### src/rtl/lcd_refresh_scheduler_if.sv
// -----------------------------------------------------------------------------
// lcd_refresh_scheduler_if
// Bundles the host write port and the lcd_controller write port of the
// LCD refresh scheduler.
//   wr_en / wr_addr / wr_data : single-cycle host writes into the shadow buffer
//   clear                     : one-cycle request to blank the whole buffer
//   lcd_ready                 : ready from lcd_controller
//   lcd_char_data / lcd_cursor_pos / lcd_write_enable : to lcd_controller
//   busy / all_clean          : scheduler status
// Modports:
//   master : environment side (host + lcd_controller ready)
//   slave  : the scheduler itself
// -----------------------------------------------------------------------------
interface lcd_refresh_scheduler_if;
    logic       wr_en;
    logic [4:0] wr_addr;
    logic [7:0] wr_data;
    logic       clear;
    logic       lcd_ready;
    logic [7:0] lcd_char_data;
    logic [4:0] lcd_cursor_pos;
    logic       lcd_write_enable;
    logic       busy;
    logic       all_clean;

    modport master (
        output wr_en, wr_addr, wr_data, clear, lcd_ready,
        input  lcd_char_data, lcd_cursor_pos, lcd_write_enable, busy, all_clean
    );

    modport slave (
        input  wr_en, wr_addr, wr_data, clear, lcd_ready,
        output lcd_char_data, lcd_cursor_pos, lcd_write_enable, busy, all_clean
    );
endinterface

### src/rtl/lcd_refresh_scheduler.sv
// -----------------------------------------------------------------------------
// lcd_refresh_scheduler
// Owns a 2x16 character shadow buffer (index 0-15 line 1, 16-31 line 2) and
// pushes changed cells to lcd_controller one at a time, hiding all LCD timing
// from the application.
// Ports:
//   clk   : system clock
//   rst_n : asynchronous active-low reset (buffer blanked, all cells dirty)
//   bus   : lcd_refresh_scheduler_if.slave (host write port, lcd port, status)
// Parameters:
//   SETUP_CYCLES : cycles cursor/data are held before the write pulse
//   HOLD_CYCLES  : cycles after the pulse before lcd_ready is looked at again
//   CNT_W        : delay counter width, must hold max(SETUP_CYCLES, HOLD_CYCLES)
// -----------------------------------------------------------------------------
module lcd_refresh_scheduler #(
    parameter int SETUP_CYCLES = 16,
    parameter int HOLD_CYCLES  = 4,
    parameter int CNT_W        = 20
) (
    input  logic                    clk,
    input  logic                    rst_n,
    lcd_refresh_scheduler_if.slave  bus
);

    localparam logic [2:0] ST_IDLE     = 3'd0;
    localparam logic [2:0] ST_SCAN     = 3'd1;
    localparam logic [2:0] ST_SETUP    = 3'd2;
    localparam logic [2:0] ST_HOLD     = 3'd3;
    localparam logic [2:0] ST_WAIT_RDY = 3'd4;

    localparam logic [7:0] SPACE = 8'h20;

    logic [7:0]       buffer_reg [32];
    logic [31:0]      dirty_reg;
    logic [31:0]      dirty_next;
    logic [2:0]       state_reg;
    logic [4:0]       scan_ptr_reg;
    logic [CNT_W-1:0] counter_reg;
    logic [7:0]       char_reg;
    logic [4:0]       pos_reg;
    logic             we_reg;
    logic             svc_take;

    // Scheduler picks up the cell under scan_ptr this cycle.
    assign svc_take = (state_reg == ST_SCAN) && dirty_reg[scan_ptr_reg];

    // Shadow buffer: clear has priority over a host write.
    generate
        for (genvar gi = 0; gi < 32; gi++) begin : g_cell
            always_ff @(posedge clk or negedge rst_n) begin
                if (!rst_n) begin
                    buffer_reg[gi] <= SPACE;
                end else if (bus.clear) begin
                    buffer_reg[gi] <= SPACE;
                end else if (bus.wr_en && (bus.wr_addr == 5'(gi))) begin
                    buffer_reg[gi] <= bus.wr_data;
                end
            end
        end
    endgenerate

    // Host set is applied after the scheduler clear, so a write landing in the
    // same cycle the cell is taken keeps it dirty and it gets re-sent.
    always_comb begin
        dirty_next = dirty_reg;
        if (svc_take) begin
            dirty_next[scan_ptr_reg] = 1'b0;
        end
        if (bus.clear) begin
            dirty_next = '1;
        end else if (bus.wr_en) begin
            dirty_next[bus.wr_addr] = 1'b1;
        end
    end

    always_ff @(posedge clk or negedge rst_n) begin
        if (!rst_n) begin
            dirty_reg <= '1;
        end else begin
            dirty_reg <= dirty_next;
        end
    end

    always_ff @(posedge clk or negedge rst_n) begin
        if (!rst_n) begin
            state_reg    <= ST_IDLE;
            scan_ptr_reg <= '0;
            counter_reg  <= '0;
            char_reg     <= SPACE;
            pos_reg      <= '0;
            we_reg       <= 1'b0;
        end else begin
            we_reg <= 1'b0;
            case (state_reg)
                ST_IDLE: begin
                    if (dirty_reg != '0) begin
                        state_reg <= ST_SCAN;
                    end
                end
                ST_SCAN: begin
                    if (dirty_reg[scan_ptr_reg]) begin
                        char_reg    <= buffer_reg[scan_ptr_reg];
                        pos_reg     <= scan_ptr_reg;
                        counter_reg <= CNT_W'(SETUP_CYCLES);
                        state_reg   <= ST_SETUP;
                    end else begin
                        // 5-bit pointer wraps 31 -> 0 on its own.
                        scan_ptr_reg <= scan_ptr_reg + 5'd1;
                        if (dirty_reg == '0) begin
                            state_reg <= ST_IDLE;
                        end
                    end
                end
                ST_SETUP: begin
                    if (counter_reg != '0) begin
                        counter_reg <= counter_reg - 1'b1;
                    end else if (bus.lcd_ready) begin
                        // Pulse is registered: high for the first HOLD cycle only.
                        we_reg      <= 1'b1;
                        counter_reg <= CNT_W'(HOLD_CYCLES);
                        state_reg   <= ST_HOLD;
                    end
                end
                ST_HOLD: begin
                    if (counter_reg != '0) begin
                        counter_reg <= counter_reg - 1'b1;
                    end else begin
                        state_reg <= ST_WAIT_RDY;
                    end
                end
                ST_WAIT_RDY: begin
                    if (bus.lcd_ready) begin
                        // Resume one past the serviced cell: round-robin, no starvation.
                        scan_ptr_reg <= scan_ptr_reg + 5'd1;
                        state_reg    <= (dirty_reg != '0) ? ST_SCAN : ST_IDLE;
                    end
                end
                default: begin
                    state_reg <= ST_IDLE;
                end
            endcase
        end
    end

    assign bus.lcd_char_data    = char_reg;
    assign bus.lcd_cursor_pos   = pos_reg;
    assign bus.lcd_write_enable = we_reg;
    assign bus.busy             = (state_reg != ST_IDLE);
    assign bus.all_clean        = (dirty_reg == '0) && (state_reg == ST_IDLE);

endmodule

### src/flat_wrapper.sv
// flat-port wrapper written by rule: the top's interface ports become plain ports
module lcd_refresh_scheduler_flat 
#(
    parameter int SETUP_CYCLES = 16,
    parameter int HOLD_CYCLES  = 4,
    parameter int CNT_W        = 20
)
  (clk, rst_n, bus_wr_en, bus_wr_addr, bus_wr_data, bus_clear, bus_lcd_ready, bus_lcd_char_data, bus_lcd_cursor_pos, bus_lcd_write_enable, bus_busy, bus_all_clean);
  lcd_refresh_scheduler_if bus_i ();
  input  logic clk;
  input  logic rst_n;
  input wire logic [$bits(bus_i.wr_en)-1:0] bus_wr_en;
  input wire logic [$bits(bus_i.wr_addr)-1:0] bus_wr_addr;
  input wire logic [$bits(bus_i.wr_data)-1:0] bus_wr_data;
  input wire logic [$bits(bus_i.clear)-1:0] bus_clear;
  input wire logic [$bits(bus_i.lcd_ready)-1:0] bus_lcd_ready;
  output wire logic [$bits(bus_i.lcd_char_data)-1:0] bus_lcd_char_data;
  output wire logic [$bits(bus_i.lcd_cursor_pos)-1:0] bus_lcd_cursor_pos;
  output wire logic [$bits(bus_i.lcd_write_enable)-1:0] bus_lcd_write_enable;
  output wire logic [$bits(bus_i.busy)-1:0] bus_busy;
  output wire logic [$bits(bus_i.all_clean)-1:0] bus_all_clean;
  assign bus_i.wr_en = bus_wr_en;
  assign bus_i.wr_addr = bus_wr_addr;
  assign bus_i.wr_data = bus_wr_data;
  assign bus_i.clear = bus_clear;
  assign bus_i.lcd_ready = bus_lcd_ready;
  assign bus_lcd_char_data = bus_i.lcd_char_data;
  assign bus_lcd_cursor_pos = bus_i.lcd_cursor_pos;
  assign bus_lcd_write_enable = bus_i.lcd_write_enable;
  assign bus_busy = bus_i.busy;
  assign bus_all_clean = bus_i.all_clean;
  lcd_refresh_scheduler #(.SETUP_CYCLES(SETUP_CYCLES), .HOLD_CYCLES(HOLD_CYCLES), .CNT_W(CNT_W)) u_core (.clk(clk), .rst_n(rst_n), .bus(bus_i));
endmodule
### config.mk
export PLATFORM = ihp-sg13g2
export DESIGN_NAME = lcd_refresh_scheduler_flat
export DESIGN_NICKNAME = d
export VERILOG_FILES = /design/src/rtl/lcd_refresh_scheduler_if.sv /design/src/rtl/lcd_refresh_scheduler.sv /design/src/flat_wrapper.sv
export SDC_FILE = /design/constraint.sdc
export NUM_CORES = 1
export LEC_CHECK = 0
export BUFFER_PORTS_ARGS = -buffer_cell sg13g2_buf_4
export CORE_MARGIN = 24
export CORE_UTILIZATION = 58
export CTS_BUF_LIST = sg13g2_buf_8
export CTS_CLUSTER_DIAMETER = 60
export DETAILED_ROUTE_END_ITERATION = 12
export GPL_TIMING_DRIVEN = 0
export PLACE_DENSITY_LB_ADDON = 0.15
export SYNTH_ARGS = -nofsm -noshare
export SYNTH_HDL_FRONTEND = slang
export SYNTH_SLANG_ARGS = --single-unit
### constraint.sdc
create_clock -name clk -period 2.27 [get_ports clk]
set_input_delay 0.1135 -clock clk [delete_from_list [all_inputs] [get_ports clk]]
set_output_delay 0.1135 -clock clk [all_outputs]
set_load 0.1 [all_outputs]
### Yosys cells after proc, flatten, opt, wreduce, memory -nomap -nowiden

Cells that the tools add are included.

| word-level totals | value |
|---|---|
| register bits after elaboration | 330 |
| bits in latches | 0 |
| bits in writable memories | 0 |
| memory bits (read-only) | 0 |
| input bits | 18 |
| output and inout port bits | 16 |
| word-level logic and storage cells | 271 |
| memories | 0 |

| cells by class | value |
|---|---|
| add/sub/neg operators | 2 |
| multiply operators | 0 |
| divide/modulo/power cells | 0 |
| $lt $le $gt $ge | 5 |
| equal/unequal tests | 45 |
| shift-type cells | 0 |
| mux-type cells | 96 |
| bitwise logic cells | 4 |
| reductions and logical operators | 80 |

Operators with widths:

| kind | count |
|---|---|
| 8-bit 2-to-1 mux | 66 |
| 32-bit 2-to-1 mux | 3 |
| 5-bit == test (second input constant) | 16 |
| 20-bit 2-to-1 mux | 4 |
| 2-bit nonzero test | 33 |
| 20-bit case mux with 3 select lines | 1 |
| 8-bit binary-select mux with 5-bit select | 1 |
| 5-bit by 4-bit == test with 1-bit output (second input constant) | 8 |
| 1-bit logical AND | 36 |
| 32-bit AND | 1 |
| 32-bit logical NOT | 1 |
| 32-bit inverter | 1 |
| 32-bit OR | 1 |
| 32-bit nonzero test | 1 |
| 3-bit 2-to-1 mux | 7 |
| 5-bit by 3-bit == test with 1-bit output (second input constant) | 4 |
| 20-bit nonzero test | 1 |
| 20-bit by 1-bit subtractor with 20-bit output (second input constant) | 1 |
| 3-bit case mux with 5 select lines | 1 |
| 5-bit by 6-bit < comparator with 1-bit output (second input constant) | 2 |
| 2-bit != test (second input constant) | 6 |
| 1-bit demux with 5-bit select | 2 |
| 5-bit by 2-bit == test with 1-bit output (second input constant) | 2 |
| 5-bit by 1-bit >= comparator with 1-bit output (second input constant) | 2 |
| 21 further kinds | 31 |

### Longest topological paths before layout

Gate-level depths: netlist of run 1.

| depth | value |
|---|---|
| depth in word-level cells | 10 |
| mapped depth | 13 |
| depth with buffers taken out | 7 |

### Worst setup path after synthesis of run 1

OpenSTA, ideal clock, no wires.

| timing path | value |
|---|---|
| path kind | register -> output |
| start | reg u_core.state_reg[1] |
| end | out bus_all_clean |
| arrival | 1.655 ns |
| path slack | 0.502 ns |
| cell stages (with the launch flop) | 5 |
| buffers on the path | 1 |
| path through | dfrbpq_1 -> buf_1 -> nor2_1 -> nand2b_1 -> nor2_1 |

| between the ends | value |
|---|---|
| word-level cells in the longest chain between the ends | 2 |

RTL lines:

| what | line | text |
|---|---|---|
| start, declared | lcd_refresh_scheduler.sv:36 | `logic [2:0] state_reg;` |
| start signal, assigned | lcd_refresh_scheduler.sv:135 | `state_reg <= (dirty_reg != '0) ? ST_SCAN : ST_IDLE;` |
| 3-bit logical NOT | lcd_refresh_scheduler.sv:149 | `assign bus.all_clean = (dirty_reg == '0) && (state_reg == ST_IDLE);` |
| 1-bit logical AND | lcd_refresh_scheduler.sv:149 |  |
| end, declared | flat_wrapper.sv:21 | `output wire logic [$bits(bus_i.all_clean)-1:0] bus_all_clean;` |

Every way passes these cells.

### Worst setup path after layout of run 1

| timing path | value |
|---|---|
| start | reg u_core.scan_ptr_reg[1] |
| end | reg u_core.char_reg[6] (netlist: u_core.bus.lcd_char_data[6]) |

| between the ends | value |
|---|---|
| word-level cells in the longest chain between the ends | 4 |
| elaborated cells on any way between the ends | 7 |
| those cells by class | mux (5); bitwise (1); reduce/logical (1) |

RTL lines:

| what | line | text |
|---|---|---|
| start, declared | lcd_refresh_scheduler.sv:37 | `logic [4:0] scan_ptr_reg;` |
| start signal, assigned | lcd_refresh_scheduler.sv:108 | `scan_ptr_reg <= scan_ptr_reg + 5'd1;` |
| start signal, assigned | lcd_refresh_scheduler.sv:134 | `scan_ptr_reg <= scan_ptr_reg + 5'd1;` |
| 5-bit inverter with 6-bit output (not written as such) | lcd_refresh_scheduler.sv:102 | `char_reg <= buffer_reg[scan_ptr_reg];` |
| 8-bit binary-select mux with 5-bit select | lcd_refresh_scheduler.sv:102 |  |
| 8-bit 2-to-1 mux (not written as such) (2 in a row) | lcd_refresh_scheduler.sv:102 |  |
| end signal, assigned | lcd_refresh_scheduler.sv:102 |  |
| end, declared | lcd_refresh_scheduler.sv:39 | `logic [7:0] char_reg;` |

Several ways; a longest one is shown, not always the timed one. The select of a mux whose other input is x is not followed.
A chain may end at the register's enable or synchronous reset.

==> results.txt, run 1 <==
* Count of cells along the worst register-to-register path: 11
* Combined area of the multi-input logic cells: 12700 µm²
- Source of the worst register-to-register timing path: u_core.scan_ptr_reg[1]
- Total Metal4 wirelength after detailed routing: 7.71 mm
* First element of the critical path: u_core.scan_ptr_reg[1]
* Synth Warn #: 1
- After floorplanning, the core was sized to cover 52000 µm².
- Initial detailed-routing violation count: 1401
- Number of filler cells placed in the layout: 2580
- The clock net in this run drives a total of 330 sinks.
* Internal power consumption: 11.8 mW
- Largest register FFs: 256
- Clock-pin slew on the worst setup and hold paths: 0.03 ns
- For this run, the register share of the synthesized area comes to 52.8%.
- Syn_nets: 1838
* Hold Vio Cnt, Final: 0
- In this run the worst path has a maximum fanout of 8.
* Static power due to leakage: 1300 nW
- The first global-routing pass estimated 118 mm of wire.
- Entering global routing, the biggest net connects 9 pins.
- For this run, the top clock speed supported by timing is 455 MHz.
* Final ANT Viol Nets: 0
- Height of the chip: 278 µm
- Cell at the root of the clock tree: sg13g2_buf_8
- Area taken by flip-flops and latches: 16200 µm²
- Pins Over Slew Limit: 0
- Clock network fraction of design power: 23.2%
- Across all register-to-register paths, the minimum setup slack is 0.07 ns.
- Before antenna repair, the detailed router went through 5 iterations.
- Clock Path Buffers: 3
- Setup repair after global routing missed its margin: no
- Maximum resistive drop on vdd: 6.93 mV
- Data required, critical path: 2.45 ns
- Final Wtd Congestion: 0.516
- Post-synthesis area per instance: 16.8 µm²
- Std cell rows: 60
- The post-route netlist has 6.75% of its cells at a drive strength greater than 1.
- The via count of the first global-routing pass came to 14.5k.
- Worst-margin pin slew: 0.465 ns
- Setup violators final: 0
- The flow inserted 0 tap cells.
- Number of buffers created by CTS: 53
- Synthesis produced a netlist whose cell count is 1820.
- In the routed layout, each cell is associated on average with a via count of 7.29.
- Sw power: 3.15 mW
- Post-route worst setup slack: 0.0730 ns
- Worst-case setup slack after placement: -0.657 ns
* CP endpoint: u_core.bus.lcd_char_data[6]
- Port bufs: 21
* Net total in the final layout: 2095
- DRC violation count after routing: 0
* Path type of the worst min-delay path: input pin to register
- H-tree lvl count: 3
- Count of hold buffers inserted by post-cts repair: 0
- The die covers 77200 µm².
* Total standard cell area after synthesis: 30600 µm²
- Buffers added to address setup during post-CTS repair amount to 0.
- Max-cap violations: 0
- Final Instance Count excl. Fillers: 2090
- The number of antenna violations at the first check in global routing is 0.
- The run finished with clean final reports.
* Combinational share of power: 21.6%
* Unique masters post-synth: 29
- The routed layout has 15.2k vias.
* Metal2 layer wirelength in the final routing: 36.1 mm
* Worst Setup End Kind: register
* Share of the clock period used by the worst path: 96.8%
- Inst Count DP: 2022
- The critical path is of the register to register type.
- TritonCTS built the clock tree.
- For this design the ratio of total power to cell area is 443 nW/µm².
* Per-cell routed wire length: 38.6 µm
* Normalized max-slew margin: 81.5%
* Die width: 278 µm
* Initial core utilization: 58.8%
- Total global routing track utilization: 13.6%
- Gr ovfl total: 0
- The clock reaches the later pin of the worst-skew pair after 0.31 ns.
- Detailed-routed wire length on Metal3: 36.5 mm
- The area growth from synthesis to layout is 10.3%.
- The routed design has 80.7 mm of wire.
- For the worst setup path, the data arrival time is 2.38 ns.
* Antenna cells: 0
- The max-fanout violation count came to 0.
- STA classifies the critical path startpoint as a register.
* Switching Fraction: 21.1%
- Summed over all nets, the half-perimeter wirelength after detailed placement is 62.6 mm.
- Post-layout power: 15.0 mW
- The endpoint identified for the worst register-to-register timing path is u_core.bus.lcd_char_data[6].
- The smallest clock period supported by the final layout is computed as 2.20 ns.
- I/O pin total: 34
- Across the routed clock network, the largest skew measured is 0.00940 ns.
* Count of state elements after synthesis: 330
- In this run, flip-flops and latches consume 55.3% of the power.
[worst max-delay path, cell delays in order, from the launching register on]
cell and delay (ns):
sg13g2_dfrbpq_1 0.17, sg13g2_buf_1 0.10, sg13g2_buf_2 0.12, sg13g2_buf_4 0.16, sg13g2_buf_4 0.14, sg13g2_buf_8 0.10
sg13g2_buf_4 0.12, sg13g2_buf_4 0.17, sg13g2_mux4_1 0.22, sg13g2_a22oi_1 0.25, sg13g2_nand4_1 0.32, sg13g2_mux2_1 0.20
[worst min-delay path by stage]
stage / slack (ns) / end / cells past startpoint / startpoint
CTS: 0.01 / u_core.state_reg[2] / 4 / bus_lcd_ready
detailed placement: 0.28 / u_core.counter_reg[13] / 2 / u_core.counter_reg[13]
global route: 0.02 / u_core.state_reg[0] / 3 / bus_lcd_ready
finish: 0.04 / u_core.state_reg[0] / 3 / bus_lcd_ready
floorplan: 0.21 / u_core.buffer_reg[0] / 0 / rst_n
global placement: 0.27 / u_core.counter_reg[13] / 2 / u_core.counter_reg[13]
[placed cells by master, fill, tap and decap left out]
cell type,count
sg13g2_a221oi_1,2
sg13g2_buf_2,31
sg13g2_nor3_2,1
sg13g2_buf_8,61
sg13g2_a21oi_1,309
sg13g2_nor4_1,6
sg13g2_dfrbpq_1,330
sg13g2_inv_2,6
sg13g2_nand4_1,17
sg13g2_xnor2_1,5
sg13g2_buf_4,39
sg13g2_nor2b_1,5
sg13g2_nand2b_1,19
sg13g2_or3_1,4
sg13g2_or4_1,4
sg13g2_inv_1,14
sg13g2_nor2_1,166
sg13g2_o21ai_1,23
sg13g2_a22oi_1,31
sg13g2_mux4_1,66
sg13g2_inv_4,1
sg13g2_nand3b_1,9
sg13g2_buf_1,347
sg13g2_nor2b_2,1
sg13g2_mux2_1,25
sg13g2_nand2_1,464
sg13g2_a21o_1,7
sg13g2_or2_1,38
sg13g2_and2_1,9
sg13g2_nand2_2,1
sg13g2_nor3_1,42
sg13g2_nand3_1,7
[cell type report]
class                   instances  area share [%]
flip-flops and latches        330            47.9
clock buffers                  58            4.05
plain buffers                 218            5.10
repair buffers                202            5.07
multi-input cells            1261            37.5
clock inverters                10           0.209
inverters                      11           0.177
[power groups by stage]
stage	Sequential (mW)	Clock [mW]	Combinational (mW)
4_1_cts	8.26	3.42	3.17
3_5_place_dp	8.35	0	3.16
3_3_place_gp	8.38	0	2.97
5_1_grt	8.27	3.64	3.37
2_1_floorplan	8.41	0	2.20
6_report	8.26	3.46	3.23
[kinds of logic after synthesis]
logic type,Yosys count,synth area share (%)
flops,330,52.8
xor+xnor,5,0.237
simple gates,793,20.2
compound gates,372,11.3
mux,91,9.70
buf+inv,229,5.78
[cells in the mapped netlist]
cell	count	area, µm²
sg13g2_buf_1	184	1340
sg13g2_a221oi_1	2	29.0
sg13g2_nand4_1	17	185
sg13g2_nand2_2	1	10.9
sg13g2_or3_1	4	50.8
sg13g2_nand3b_1	9	114
sg13g2_buf_2	22	200
sg13g2_xnor2_1	5	72.6
sg13g2_nor2b_2	1	12.7
sg13g2_nor3_1	42	381
sg13g2_nor2b_1	5	45.4
sg13g2_a22oi_1	31	336
sg13g2_buf_4	12	174
sg13g2_nand2b_1	19	172
sg13g2_or4_1	4	58.1
sg13g2_inv_1	11	59.9
sg13g2_nor3_2	1	16.3
sg13g2_mux2_1	25	454
sg13g2_or2_1	38	345
sg13g2_o21ai_1	23	209
sg13g2_and2_1	9	81.6
sg13g2_nand2_1	464	3370
sg13g2_mux4_1	66	2510
sg13g2_a21o_1	7	88.9
sg13g2_nand3_1	7	63.5
sg13g2_nor4_1	6	65.3
sg13g2_a21oi_1	309	2800
sg13g2_nor2_1	166	1200
sg13g2_dfrbpq_1	330	16200
[through the flow]
stage / util [%] / hold slack (ns) / area, µm² / TNS, ns
floorplan: - / 0.211 / 30600 / 0
finish: 64.9 / 0.0409 / 33800 / 0
global placement: 59.4 / 0.275 / 30900 / -47.74
global route: 64.9 / 0.0152 / 33800 / 0
CTS: 64.8 / 0.0129 / 33700 / 0
detailed placement: 61.9 / 0.280 / 32200 / -3.54
[repair_timing]
action / in CTS / in global routing
setup endpoints to repair: 8 / 32
pin swaps: 2 / 3
cloned: 0 / 0
hold endpoints to repair: 0 / 0
resized for setup: 19 / 11
[metal layers]
metal	track usage, %	up-vias	part of all wire, %
Metal2	32.8	7366	45
Metal3	21.7	867	45
Metal4	1.02	31	9.6
Metal1	-	6972	-
Metal5	0.143	-	0.50
Power figures use the tool's default switching activity.
==> run 2: changes to the inputs <==
Settings changed: CORE_UTILIZATION 58 to 57.
Clock period 2.27 ns to 2 ns, I/O delays scaled along.
==> run 2 against run 1 <==
Net effect: critical path depth fell by 1; utilization fell by 0.28 points; sequential share of layout area fell by 0.18 points; worst hold slack got worse by 0.0017 ns; routed wire length fell by 0.45%; critical endpoint is now u_core.bus.lcd_char_data[2]; fmax rose by 15%; flip-flop and latch count did not move.
==> results.txt, run 2 (synthesized netlist as in run 1, its figures left out) <==
- Detailed-routed wire length on Metal3: 36.9 mm
- Average vias per placed instance: 7.19
- Counting cells, the worst reg-to-reg path comes to 10.
* Number of buffers created by CTS: 52
* Commonest non-fill, non-tap cells in the layout: sg13g2_nand2_1 (464), sg13g2_buf_1 (336), sg13g2_dfrbpq_1 (329)
- Antenna cells: 0
- Summing all multi-input logic gate instances after layout gives 12700 µm².
- Final ANT Viol Nets: 0
- The die is 280 µm tall.
* Number of max-fanout violations in the final report: 0
* Outcome: finished clean
* Worst clock skew on the final layout: 0.00968 ns
- Power per Cell Area: 504 nW/µm²
- Measured against its own limit, the worst slew margin works out to 87.4%.
- Pin placement for this block handled 34 I/O pins.
- In this run the horizontal extent of the chip is 280 µm.
- Vias in the first global route: 14.6k
* Post-Route WL: 80.3 mm
- STA puts the critical path data required time at 2.18 ns.
* Detailed placer's ending HPWL: 62.4 mm
- Max-cap violations: 0
- Clock sink count: 330
- The count of endpoints failing hold in the final timing report was 0.
- Hold Path Depth: 3
- The library cell used most frequently in the layout, excluding fill and tap cells, is sg13g2_nand2_1.
* Net total in the final layout: 2094
- After detailed routing, the average wire length per cell comes to 38.5 µm.
* First-pass iteration count of the detailed router: 5
- STA classifies the critical path startpoint as a register.
- Static timing analysis puts the maximum clock frequency at 521 MHz.
* Largest register FFs: 256
- Share of layout cells above drive strength 1: 7.14%
- Worst-margin pin slew: 0.316 ns
- Setup violations remaining at the end of the flow were counted as 0.
- In this run the critical register-to-register path is captured at u_core.bus.lcd_char_data[2].
- The number of slew-limit violations in the final report came to 0.
- Data arrival time of the worst path: 2.10 ns
- The analysis attributes to cell leakage a power of 1330 nW.
- Initial antenna violation count: 0
- After clock tree synthesis, the clock-pin slew on the worst setup and hold paths is 0.03 ns.
- Total global routing track utilization: 13.4%
* Source of the worst register-to-register timing path: u_core.scan_ptr_reg[1]
* Final Wtd Congestion: 0.502
* Clock Path Buffers: 3
- Share of the clock period used by the worst path: 95.9%
- Slack of the worst reg-to-reg path: 0.08 ns
- Initial core utilization: 58.4%
* Count of hold buffers inserted by post-cts repair: 0
- The path class of the tightest hold or removal check is input pin to register.
- The tightest hold path in the finished design has a slack of 0.0392 ns.
- Setup repair after global routing missed its margin: no
* Worst Setup End Kind: register
* Total Metal4 wirelength after detailed routing: 6.67 mm
* Max Fanout on Critical Path: 8
- For this block, the via count after detailed routing is 15.0k.
* Tap Cells: 0
- Gr ovfl total: 0
- The clock period could shrink to 1.92 ns.
- In the final layout, flip-flops and latches occupy 16200 µm².
- Row generation in the floorplan step produced 60 rows.
* Total Die Area: 78300 µm²
- Metal2 layer wirelength in the final routing: 36.1 mm
* Port bufs: 21
- Path type of the worst setup path: register to register
- The total area inside the core boundary comes to 52500 µm².
- Overall power consumption after layout is estimated at 17.1 mW.
- Cell at the root of the clock tree: sg13g2_buf_8
- Clock insertion delay at the later pin of the skew report: 0.30 ns
- End point of the worst hold path: u_core.state_reg[0]
* Pin count of the biggest net entering global routing: 9
- Clock tree from TritonCTS: done
* Number of filler cells placed in the layout: 2560
* DRC violation count after routing: 0
- Maximum resistive drop on vdd: 13.6 mV
- The first global-routing pass estimated 117 mm of wire.
* Initial detailed-routing violation count: 1324
- In this run the number of H-tree levels came out at 3.
* HP Start: bus_lcd_ready
- Area growth from synthesis to final layout: 10.8%
-- run 2: cell count changes in the layout (fill, tap and decap cells not counted), sizes merged --
cell	before	now
inv	21	18
buf	478	479
-- run 2: how the worst max path moves through the flow --
stage / from / end / slack (ns) / depth (start not counted)
finish: u_core.scan_ptr_reg[1] / u_core.bus.lcd_char_data[2] / 0.08 / 10
global route: u_core.scan_ptr_reg[1] / u_core.bus.lcd_char_data[4] / 0.006 / 10
CTS: u_core.scan_ptr_reg[1] / u_core.bus.lcd_char_data[1] / 0.003 / 13
detailed placement: u_core.scan_ptr_reg[1] / u_core.bus.lcd_char_data[2] / -0.87 / 11
global placement: rst_n / u_core.buffer_reg[228] / -0.52 / 1
floorplan: u_core.state_reg[1] / bus_all_clean / 0.25 / 4
-- run 2: layer usage --
| metal | part of all wire, % | track usage [%] | up-vias |
|---|---|---|---|
| Metal5 | 0.76 | 0.230 | - |
| Metal4 | 8.3 | 0.695 | 32 |
| Metal3 | 46 | 22.2 | 804 |
| Metal2 | 45 | 31.4 | 7193 |
| Metal1 | - | - | 6984 |
-- run 2: timing repair --
item                                   4_1_cts  5_1_grt
gates resized for setup                     46       14
setup endpoints to repair                   42       46
setup buffers                                0        4
pin swaps                                    3        4
endpoints found under the hold margin        0        0
-- run 2: cell type report --
cell class	count	area share, %
timing repair buffer	204	5.43
buffer	216	5.09
clock inverter	7	0.118
inverter	11	0.177
multi-input combinational	1261	37.4
sequential	330	47.7
clock buffer	59	4.10
-- run 2: worst max-delay path: stages (launching register included) --
cell and delay (ns):
sg13g2_dfrbpq_1 0.23, sg13g2_buf_8 0.11, sg13g2_buf_8 0.09, sg13g2_buf_4 0.12, sg13g2_buf_8 0.11, sg13g2_buf_1 0.20
sg13g2_buf_8 0.17, sg13g2_mux4_1 0.16, sg13g2_a22oi_1 0.16, sg13g2_nand4_1 0.27, sg13g2_mux2_1 0.18
-- run 2: where the power goes --
part / internal (mW) / switching (mW)
Clock: 2.18 / 1.75
Sequential: 9.28 / 0.123
Combinational: 2.02 / 1.72
Total: 13.5 / 3.59
-- run 2: per-stage QoR --
stage | util, % | area (µm²) | setup slack (ns) | std cells | TNS (ns)
after global routing | 64.6 | 33900 | 0.00574 | 2088 | 0
final | 64.6 | 33900 | 0.0822 | 2088 | 0
after global placement | 58.9 | 30900 | -0.521 | 1841 | -132.47
after CTS | 64.5 | 33800 | 0.00344 | 2085 | 0
after floorplan | - | 30600 | 0.245 | 1820 | 0
after detailed placement | 61.4 | 32200 | -0.874 | 2020 | -7.33
==> run 3: changes to the inputs <==
Settings changed: CELL_PAD_IN_SITES_DETAIL_PLACEMENT set to 0, CELL_PAD_IN_SITES_GLOBAL_PLACEMENT set to 1, CORE_UTILIZATION 57 to 47.
==> run 3 against run 2 <==
Net effect: critical endpoint is now u_core.bus.lcd_char_data[1]; utilization is 11 points lower; register-to-register slack worse by 0.04 ns; worst hold slack better by 0.0061 ns.
==> results.txt, run 3 (synthesized netlist as in run 1, its figures left out) <==
* Hold Path Depth: 3
* Maximum resistive drop on vdd: 9.73 mV
- Internal power consumption: 13.6 mW
- Cell at the root of the clock tree: sg13g2_buf_8
- In this run the static leakage power is 1990 nW.
- The number of buffers and inverters on the critical path is 3.
* Gr ovfl total: 0
* Number of max-fanout violations in the final report: 0
* Kind of start point of the critical path: register
* Clock insertion delay at the later pin of the skew report: 0.31 ns
- Total global routing track utilization: 12.1%
- Clock network fraction of design power: 23.9%
- For this run, the top clock speed supported by timing is 512 MHz.
- The library cells used most frequently in the layout, excluding fill and tap cells, are sg13g2_nand2_1 (464), sg13g2_buf_1 (334), sg13g2_dfrbpq_1 (329).
* Number of buffers created by CTS: 55
- Setup violations remaining at the end of the flow were counted as 0.
- Pins Over Slew Limit: 0
* Crit-path most repeated cell: sg13g2_buf_2
- Std cell rows: 66
* Delay of the slowest critical-path stage: 0.33 ns
- The design draws 17.3 mW.
* Final Instance Count excl. Fillers: 2098
- Subtracting the final worst setup slack from the clock period gives 1.95 ns.
- Detailed placer's ending HPWL: 67.0 mm
- Count of cells along the worst register-to-register path: 7
- The count of endpoints failing hold in the final timing report was 0.
- The via count of the first global-routing pass came to 14.8k.
- Setup repair after global routing missed its margin: no
- Most common library cell in the layout ignoring fill and taps: sg13g2_nand2_1
- Across all layers, the routed design uses 14.8k vias.
- Port buffering added 21 buffers.
* Power per Cell Area: 508 nW/µm²
* Source of the worst register-to-register timing path: u_core.scan_ptr_reg[0]
- TritonCTS built the clock tree.
* Worst clock skew on the final layout: 0.0115 ns
- Sum Neg Setup Slack: 0 ns
- Antenna cells: 0
* Post-Route WL: 86.5 mm
- Final core utilization: 53.6%
- 34 I/O pins were placed.
- On the critical path the largest part of the delay comes from buffers and inverters.
- The design received a total of 0 well taps at floorplan.
- The area growth from synthesis to layout is 11.4%.
- H-tree lvl count: 3
* Outcome: finished clean
- For flop-to-flop paths, the worst setup slack is 0.05 ns.
* Height of the chip: 303 µm
- Max-cap violations: 0
- The worst setup path is of the register to register kind.
- Registers are responsible for 54.3% of the overall power.
- With fillers left out, the area of the finished cells amounts to 34100 µm².
* Switching Fraction: 21.4%
- Measured along the x axis, the die boundary spans 303 µm.
- Worst-margin pin slew: 0.342 ns
- Clock-pin slew was measured on the worst setup and hold paths at 0.03 ns.
- In this run the remaining antenna-violating nets after routing total 0.
* HP Start: bus_wr_data[7]
- The final layout contains 2099 nets.
* Total Die Area: 92000 µm²
- Dividing the detail-routed via count by the number of cells gives 7.07.
- In this run the worst hold path is classified as input pin to register.
- Pin count of the biggest net entering global routing: 9
- The longest clock path from root to sink contains 3 buffers.
* Number of filler cells placed in the layout: 3580
- The register with the most flip-flops in the layout has 256 of them.
* Share of layout cells above drive strength 1: 7.77%
* Initial antenna violation count: 0
- The worst setup path is captured at a register.
* End point of the worst hold path: u_core.buffer_reg[255]
- Clock tree synthesis found a total of 330 sinks.
- Critical path's slowest cell: sg13g2_mux4_1
- Per-cell routed wire length: 41.2 µm
- Data required, critical path: 2.19 ns
* Combinational share of power: 21.8%
* Endpoint of the lowest-slack register-to-register path: u_core.bus.lcd_char_data[1]
* First-pass iteration count of the detailed router: 5
* Sw power: 3.70 mW
- Once the floorplan was initialized, standard cells occupied 48.2% of the core.
- First-pass GRT wire length: 123 mm
- Inst Count DP: 2023
- Routability-driven placement finished with a final weighted congestion of 0.481.
- The placed instances occupy a cell area of 32200 µm².
* Core Region: 63600 µm²
- In this run the tightest slew margin relative to its limit is 86.4%.
- DRC violation count after routing: 0
- For this block, the initial DRC count from the detailed router was 1014.
* Data arrival time of the worst path: 2.14 ns
- In this run the worst path has a maximum fanout of 8.
* Cells along the critical path: buf_2 -> buf_2 -> buf_4 -> mux4_1 -> a22oi_1 -> nand4_1 -> mux2_1
- Share of the clock period used by the worst path: 97.7%
## run 3: cell count changes in the layout (fill, tap and decap cells not counted), moves of 2 or more
| cell | previous run | this run |
|---|---|---|
| sg13g2_inv_2 | 1 | 3 |
| sg13g2_buf_1 | 336 | 334 |
| sg13g2_nor3_2 | 1 | 4 |
| sg13g2_dlygate4sd3_1 | 0 | 2 |
| sg13g2_buf_4 | 44 | 48 |
| sg13g2_nor3_1 | 42 | 39 |
## run 3: power groups by stage
| stage | registers (mW) | logic (mW) | clock network, mW |
|---|---|---|---|
| finish | 9.40 | 3.77 | 4.14 |
| global route | 9.42 | 3.94 | 4.36 |
| CTS | 9.40 | 3.73 | 4.12 |
| detailed placement | 9.47 | 3.68 | 0 |
| global placement | 9.51 | 3.45 | 0 |
| floorplan | 9.55 | 2.50 | 0 |
## run 3: layer usage
metal | wire length, µm | GRT usage (%) | share of wire (%)
Metal2 | 41100 | 28.6 | 47
Metal3 | 39900 | 19.9 | 46
Metal4 | 5290 | 0.574 | 6.1
Metal5 | 212 | 0.0554 | 0.24
## run 3: worst max-delay path by stage
stage / slack [ns] / cells after the start / endpoint / startpoint
after floorplan: 0.25 / 4 / bus_all_clean / u_core.state_reg[1]
after detailed placement: -0.95 / 11 / u_core.bus.lcd_char_data[2] / u_core.scan_ptr_reg[1]
after global routing: 0.008 / 15 / u_core.dirty_reg[10] / u_core.scan_ptr_reg[4]
final: 0.05 / 7 / u_core.bus.lcd_char_data[1] / u_core.scan_ptr_reg[0]
after CTS: 0.001 / 11 / u_core.bus.lcd_char_data[2] / u_core.scan_ptr_reg[1]
after global placement: -0.58 / 1 / u_core.buffer_reg[38] / rst_n
## run 3: final cells by class
cell class / instances / area (µm²) / area share (%)
plain buffers: 216 / 1720 / 5.04
clock buffers: 62 / 1460 / 4.29
clock inverters: 12 / 88.9 / 0.261
inverters: 11 / 59.9 / 0.176
multi-input cells: 1261 / 12700 / 37.3
flip-flops and latches: 330 / 16200 / 47.4
repair buffers: 206 / 1880 / 5.51
## run 3: per-stage QoR
| step | setup slack, ns | hold slack, ns |
|---|---|---|
| floorplan | 0.245 | 0.197 |
| global placement | -0.583 | 0.273 |
| detailed placement | -0.953 | 0.279 |
| CTS | 0.00104 | 0.0150 |
| global route | 0.00759 | 0.0191 |
| finish | 0.0464 | 0.0453 |
## run 3: what timing repair did
item                       4_1_cts  5_1_grt
hold buffers                     2        0
pin swaps                        5        3
setup buffers                    0        1
setup endpoints to repair       50       47
gates resized for setup         48       19
hold endpoints to repair         2        0
## run 3: worst min-delay path: cells and delay by family
kind	cells	cell delay, ns
compound gates	1	0.05
simple gates	1	0.05
buf+inv	1	0.11
